===== src/rtl/fb_pkg.sv =====
// Shared frame-buffer types and default geometry for the arbiter, the VGA
// controller and the camera controller.
package fb_pkg;

  localparam int unsigned FB_AW    = 15;
  localparam int unsigned FB_DW    = 16;
  localparam int unsigned FB_DEPTH = 8;

  typedef enum logic [1:0] {
    G_NONE = 2'd0,
    G_RD   = 2'd1,
    G_WR   = 2'd2
  } gnt_t;

  typedef struct packed {
    logic [FB_AW-1:0] addr;
    logic [FB_DW-1:0] data;
  } fb_wr_t;

endpackage


===== src/rtl/fb_wr_fifo.sv =====
// Synchronous write-queue FIFO holding camera {addr,data} entries until the
// frame RAM port is free.
module fb_wr_fifo
  import fb_pkg::*;
#(
  parameter int unsigned AW    = FB_AW,
  parameter int unsigned DW    = FB_DW,
  parameter int unsigned DEPTH = FB_DEPTH,
  localparam int unsigned PW   = $clog2(DEPTH),
  localparam int unsigned LW   = $clog2(DEPTH) + 1
) (
  input  logic          vgaclk,
  input  logic          reset_b,
  input  logic          push,
  input  logic          pop,
  input  logic [AW-1:0] push_addr,
  input  logic [DW-1:0] push_data,
  output logic [AW-1:0] head_addr,
  output logic [DW-1:0] head_data,
  output logic [LW-1:0] level,
  output logic          full,
  output logic          empty
);

  typedef struct packed {
    logic [AW-1:0] addr;
    logic [DW-1:0] data;
  } entry_t;

  entry_t        mem [DEPTH];
  entry_t        head;
  logic [PW-1:0] wr_ptr;
  logic [PW-1:0] rd_ptr;
  logic          push_ok;
  logic          pop_ok;

  assign full    = (level == LW'(DEPTH));
  assign empty   = (level == '0);
  assign push_ok = push & ~full;
  assign pop_ok  = pop & ~empty;

  assign head      = mem[rd_ptr];
  assign head_addr = empty ? '0 : head.addr;
  assign head_data = empty ? '0 : head.data;

  always_ff @(posedge vgaclk) begin
    if (push_ok) begin
      mem[wr_ptr] <= '{addr: push_addr, data: push_data};
    end
  end

  always_ff @(posedge vgaclk or negedge reset_b) begin
    if (!reset_b) begin
      wr_ptr <= '0;
      rd_ptr <= '0;
      level  <= '0;
    end else begin
      if (push_ok) wr_ptr <= wr_ptr + PW'(1);
      if (pop_ok)  rd_ptr <= rd_ptr + PW'(1);
      unique case ({push_ok, pop_ok})
        2'b10:   level <= level + LW'(1);
        2'b01:   level <= level - LW'(1);
        default: level <= level;
      endcase
    end
  end

endmodule


===== src/rtl/frame_buffer_arbiter.sv =====
// Single-port frame RAM arbiter: VGA reads always win, queued camera writes
// drain into the RAM on every cycle the VGA side leaves idle.
module frame_buffer_arbiter
  import fb_pkg::*;
#(
  parameter int unsigned AW    = FB_AW,
  parameter int unsigned DW    = FB_DW,
  parameter int unsigned DEPTH = FB_DEPTH
) (
  input  logic                     vgaclk,
  input  logic                     reset_b,
  input  logic                     capture_en,
  input  logic                     wr_req,
  input  logic [AW-1:0]            wr_addr,
  input  logic [DW-1:0]            wr_data,
  output logic                     wr_ready,
  input  logic                     rd_req,
  input  logic [AW-1:0]            rd_addr,
  output logic                     rd_valid,
  output logic [DW-1:0]            rd_data,
  output logic [AW-1:0]            ram_addr,
  output logic [DW-1:0]            ram_data,
  output logic                     ram_wren,
  input  logic [DW-1:0]            ram_q,
  output logic [$clog2(DEPTH):0]   level,
  output logic [7:0]               drop_cnt,
  input  logic                     drop_clr
);

  gnt_t          gnt;
  gnt_t          gnt_q;
  logic          full;
  logic          empty;
  logic          push;
  logic          drop;
  logic [AW-1:0] head_addr;
  logic [DW-1:0] head_data;

  assign push = wr_req & capture_en & ~full;
  assign drop = wr_req & capture_en & full;

  fb_wr_fifo #(
    .AW    (AW),
    .DW    (DW),
    .DEPTH (DEPTH)
  ) u_fifo (
    .vgaclk    (vgaclk),
    .reset_b   (reset_b),
    .push      (push),
    .pop       (gnt == G_WR),
    .push_addr (wr_addr),
    .push_data (wr_data),
    .head_addr (head_addr),
    .head_data (head_data),
    .level     (level),
    .full      (full),
    .empty     (empty)
  );

  assign wr_ready = ~full;

  always_comb begin
    gnt = G_NONE;
    if (rd_req)      gnt = G_RD;
    else if (!empty) gnt = G_WR;
  end

  always_comb begin
    ram_addr = '0;
    unique case (gnt)
      G_RD:    ram_addr = rd_addr;
      G_WR:    ram_addr = head_addr;
      default: ram_addr = '0;
    endcase
  end

  assign ram_wren = (gnt == G_WR);
  assign ram_data = head_data;

  assign rd_valid = (gnt_q == G_RD);
  assign rd_data  = rd_valid ? ram_q : '0;

  always_ff @(posedge vgaclk or negedge reset_b) begin
    if (!reset_b) begin
      gnt_q <= G_NONE;
    end else begin
      gnt_q <= gnt;
    end
  end

  // Clear wins over a same-cycle drop so software always observes zero.
  always_ff @(posedge vgaclk or negedge reset_b) begin
    if (!reset_b) begin
      drop_cnt <= '0;
    end else if (drop_clr) begin
      drop_cnt <= '0;
    end else if (drop && (drop_cnt != '1)) begin
      drop_cnt <= drop_cnt + 8'd1;
    end
  end

endmodule


===== config.mk =====
export PLATFORM = ihp-sg13g2
export DESIGN_NAME = frame_buffer_arbiter
export DESIGN_NICKNAME = d
export VERILOG_FILES = /design/src/rtl/fb_pkg.sv /design/src/rtl/fb_wr_fifo.sv /design/src/rtl/frame_buffer_arbiter.sv
export SDC_FILE = /design/constraint.sdc
export NUM_CORES = 1
export LEC_CHECK = 0
export ABC_AREA = 1
export BUFFER_PORTS_ARGS = -buffer_cell sg13g2_buf_2
export CAP_MARGIN = 10
export CORE_ASPECT_RATIO = 2
export CORE_MARGIN = 30
export CORE_UTILIZATION = 35
export CTS_CLUSTER_DIAMETER = 150
export CTS_CLUSTER_SIZE = 4
export DETAILED_ROUTE_END_ITERATION = 7
export GPL_ROUTABILITY_DRIVEN = 0
export GPL_TIMING_DRIVEN = 0
export HOLD_SLACK_MARGIN = 0.03
export SYNTH_ARGS = -nofsm -noshare
export SYNTH_HDL_FRONTEND = slang
export SYNTH_SLANG_ARGS = --single-unit

===== constraint.sdc =====
create_clock -name vgaclk -period 1.3 [get_ports vgaclk]
set_input_delay 0.26 -clock vgaclk [delete_from_list [all_inputs] [get_ports vgaclk]]
set_output_delay 0.26 -clock vgaclk [all_outputs]
set_load 0.01 [all_outputs]

* After elaboration in Yosys (flattened, before gate mapping)
Memory sizes are Yosys's and may differ from the RTL's.
Index checks and enable logic that the tools add are counted.
** Cells by class
- Add/subtract/negate cells :: 5
- Equal/unequal tests :: 7
- Muxes and demuxes :: 11
- Bitwise logic cells :: 7
- Reductions and logical operators :: 4
** Operator list (count)
- $mux 16 :: 2
- $pmux 15 s2 :: 1
- $mux 8 :: 2
- $mux 15 :: 1
- $add 8x1->8 const B :: 1
- $ne 8x8->1 const B :: 1
- $pmux 4 s2 :: 1
- $add 3x1->3 const B :: 2
- $eq 2x1->1 const B :: 3
- $and 1x1->1 :: 5
- $add 4x1->4 const B :: 1
- $eq 2x2->1 const B :: 2
- $eq 4x4->1 const B :: 1
- $logic_not 4->1 :: 1
- $mux 2 :: 2
- $reduce_bool 2->1 :: 2
- $sub 4x1->4 const B :: 1
- $mux 1 :: 2
- $not 1->1 :: 2
- $logic_and 1x1->1 :: 1
** Storage, ports and cells
- Bits in registers :: 20
- Bits in writable memories :: 248
- Bits of input ports :: 68
- Logic and storage cells :: 40
- Memories :: 1
** Memory list
- u_fifo.mem :: words 8, bits a word 31, rd ports 1, clocked after Yosys merged registers in 0, write ports 1, line fb_wr_fifo.sv:30 : entry_t mem [DEPTH];

* Longest topological paths before layout
- Depth after elaboration :: 7
- Gate-level depth with buffers :: 11

* Modules after synthesis
A second synthesis with hierarchy kept.
** Unflattened totals
- Cells, all modules :: 1232
- Area, all modules :: 23447.8 um^2
** Modules (own cells, without submodules)
- fb_wr_fifo :: instances 1, cells an instance 1103, area each 21987.2 um^2, sequential area each 12639.1 um^2
- frame_buffer_arbiter :: instances 1, cells an instance 129, area each 1460.6 um^2, sequential area each 489.9 um^2

* Least setup slack after synthesis
OpenSTA, ideal clock, no wires.
- Path type :: reg-to-output
- Start :: register u_fifo.level[0]
- End :: output port ram_addr[10]
- Arrival time :: 0.980 ns
- Slack :: 0.060 ns
- Stages on the path, launching flop included :: 9
- Cells stage by stage :: dfrbpq_1 -> inv_4 -> nand2_1 -> nor2_1 -> nor2_1 -> buf_2 -> buf_1 -> nand3_1 -> o21ai_1
** On the way
- Word-level cells in the longest chain between the ends :: 5
** RTL lines
- start: declaration :: line fb_wr_fifo.sv:20 : output logic [LW-1:0] level,
- start signal: assignment :: line fb_wr_fifo.sv:61 : 2'b10: level <= level + LW'(1);
- start signal: assignment :: line fb_wr_fifo.sv:62 : 2'b01: level <= level - LW'(1);
- start signal: assignment :: line fb_wr_fifo.sv:63 : default: level <= level;
- $logic_not 4->1 :: line fb_wr_fifo.sv:38 : assign empty = (level == '0);
- $mux 2 :: line frame_buffer_arbiter.sv:65 : else if (!empty) gnt = G_WR;
- $mux 2 :: line frame_buffer_arbiter.sv:64 : if (rd_req) gnt = G_RD;
- $eq 2x2->1
- named net ram_wren :: line frame_buffer_arbiter.sv:23 : output logic ram_wren,
- $pmux 15 s2 :: line frame_buffer_arbiter.sv:70 : unique case (gnt)
- end: declaration :: line frame_buffer_arbiter.sv:21 : output logic [AW-1:0] ram_addr,
The timed path passes the listed nets, and every way through them passes these cells.

* Final worst setup path
- Start :: register u_fifo.rd_ptr[0]
- End :: output port ram_addr[4]
** On the way
- Word-level cells in the longest chain between the ends :: 3
** RTL lines
- start: declaration :: line fb_wr_fifo.sv:33 : logic [PW-1:0] rd_ptr;
- start signal: assignment :: line fb_wr_fifo.sv:59 : if (pop_ok) rd_ptr <= rd_ptr + PW'(1);
- $mem_v2 8x31
- $mux 15 :: line fb_wr_fifo.sv:43 : assign head_addr = empty ? '0 : head.addr;
- $pmux 15 s2 :: line frame_buffer_arbiter.sv:70
No other way between the ends.

==> qor.yml <==
floorplanning:
  n_tap_cell: 0
  die_height_um: 428
  core-area_um2: 67200
  start_util_pct: 35.3
  io_pins: 130
  fp-row-count: 97
  die_area_um2: 104000
  die_width_um: 244
setup_path:
  critical_path.max_fanout: 7
  reg2reg_depth: 11
  crit_arrival_ns: 1.69
  slowest_delay_ns: 0.30
  cpMostUsedCell: "buf_16"
  worstPathCellList: "buf_8 -> inv_8 -> buf_16 -> buf_16 -> buf_16 -> buf_16 -> o21ai_1 -> nand3_1 -> nand3_1 -> o21ai_1 -> buf_2"
  cp.required_ns: 1.04
  critical_path_class: "flip-flop to output pin"
  rr_startpoint: "u_fifo.level[1]"
  regToRegEndpoint: "u_fifo.mem[3][25]"
  cp_num_buf_inv: 7
  critical-path-top-delay-family: "buffers and inverters"
  startpoint_type: "flip-flop"
  slowest_stage: "o21ai_1"
  rrSetupSlack_ns: -0.22
  endpoint_kind: "output pin"
yosys:
  synthFlopType: "dfrbpq_1"
  yosysTopAreaCellShare_pct: 55.4
  yosysTopAreaCell: "dfrbpq_1"
  synth-seq-cells: 268
  syn_avg_cell_area_um2: 16.6
  synth-seq-area-share_pct: 55.4
  syn_inst: 1425
  synth_warnings: 1
  yosysUniqueCellTypes: 26
  synthTopCellsByArea: "dfrbpq_1, o21ai_1, nand2_1"
  synth_area_um2: 23700
timing:
  tightest_slew_ns: 0.364
  drv_fanout: 1
  fin_worst_skew_ns: 0.0178
  rsz0062_at_grt: "true"
  fin_ws_ns: -0.654
  slew_viol_final: 0
  post-route-period-util_pct: 150
  slew_headroom_pct: 85.5
  fin_setup_tns_ns: -35.80
  whs_ns: 0.0975
  finalHoldViolCount: 0
  fmax_mhz: 512
  setup_violations: 215
  min_period_ns: 1.95
worst_hold_path:
  hp-start: "drop_clr"
  hold_end: "drop_cnt[0]"
  hp-class: "input port to flip-flop"
  min_path_cells: 2
cells_and_area:
  num_antenna_cells: 0
  fin_nets: 2144
  most-common-layout-cells: "o21ai_1, dfrbpq_1, tiehi"
  syn_to_final_growth_pct: 59.5
  drive_gt1_share_pct: 33.0
  fin_cells: 2087
detailed_routing:
  drt_wl_total_um: 77200
  via_per_inst: 6.37
  wl_per_cell_um: 37.0
  drt-metal2-wl_um: 40100
  dr_wl_metal3_um: 25600
  wl_metal4_um: 11300
  drc_errors: 0
  drt-initial-drc-count: 1273
  ant_nets: 0
  drtPass1Iterations: 5
  via_count: 13300
grt:
  grt_pass1_vias: 12300
  track_usage_pct: 9.20
  grt_pass1_wl_um: 103000
  grt_overflow: 0
  antenna_found_initial: 0
  grt_max_degree: 17
placed_design:
  pre_cts_ws_ns: -0.863
  io_buffers: 129
  dp_hpwl_um: 56200
  placedCellCount: 1898
clock_tree:
  clk_latency_ns: 0.32
  htreeDepth: 4
  cts_root_buf: "buf_16"
  cts_inserted_buffers: 84
  cts_buffer_depth: 3
  clk_pin_slew_ns: 0.02
  cts_tree: "built"
  cts_sinks: 268
power_and_ir_drop:
  p_per_area_nw_per_um2: 1260
  total_power_mw: 47.5
  p_leak_nw: 2290
  ir_worst_vdd_uv: 19800
status:
  violations: "max-fanout violations, negative setup slack"
  status: "finished with violations"
flow_run:
  maxCapViolations: 0
-- flip-flops by register name, summed over array words and instances (netlist names) --
signal	cells
u_fifo.mem	248
drop_cnt	8
u_fifo.level	4
u_fifo.rd_ptr	3
u_fifo.wr_ptr	3
gnt_q	2
-- report_power, final --
part           switching, mW  internal [mW]  total, mW
combinational           7.81           7.28       15.1
clock                   3.74           10.8       14.5
sequential              1.37           16.5       17.9
total                   12.9           34.6       47.5
-- how the worst max path moves through the flow --
stage	endpoint	startpoint	slack, ns	depth (start not counted)
floorplan	ram_addr[10]	u_fifo.level[0]	0.06	8
global placement	ram_data[0]	u_fifo.rd_ptr[0]	-0.46	8
detailed placement	u_fifo.mem[3][25]	capture_en	-0.86	11
CTS	ram_addr[4]	u_fifo.rd_ptr[0]	-0.64	11
global route	ram_addr[4]	u_fifo.rd_ptr[0]	-0.80	11
finish	ram_addr[4]	u_fifo.rd_ptr[0]	-0.65	11
-- timing repair --
item / CTS / global route
endpoints found under the hold margin: 1 / 0
setup buffers: 65 / 48
endpoints found under the setup margin: 275 / 275
gates resized for setup: 376 / 294
pin swaps: 98 / 64
hold buffers: 1 / 0
-- Yosys cell counts (16+ instances only) --
master and count:
nor2_1 74, a22oi_1 41, buf_1 32, buf_8 40, and3_1 16, nand2_1 205
a21oi_1 150, o21ai_1 265, dfrbpq_1 268, inv_1 123, nand2_2 38, nand3_1 91
nor2b_1 22
-- metal layers --
| layer | share of wire (%) | GRT usage [%] |
|---|---|---|
| Metal2 | 52 | 24.7 |
| Metal3 | 33 | 10.7 |
| Metal4 | 15 | 3.14 |
| Metal5 | 0.14 | 0 |
-- through the flow --
step | area [um2] | util, %
after global placement | 26700 | 39.7
after global routing | 37800 | 56.2
final | 37800 | 56.2
after floorplan | 25500 | -
after detailed placement | 27400 | 40.7
after CTS | 35100 | 52.3
-- cell type report --
type / count / area (um2)
inverter: 127 / 720
clock buffer: 97 / 4400
fill: 3324 / 29400
multi-input combinational: 925 / 8950
tie: 248 / 1800
timing repair buffer: 333 / 6430
buffer: 89 / 2370
sequential: 268 / 13100
-- kinds of logic (layout without fill, tap and decap cells) --
group	Yosys count	in the layout	synth area share, %
buffers and inverters	231	646	10.1
AND/OR/NAND/NOR	462	462	16.3
other	1	248	0.0306
AO/OA/AOI/OAI	456	456	17.8
flip-flops	268	268	55.4
XOR/XNOR	7	7	0.429
Power figures use the tool's default switching activity.
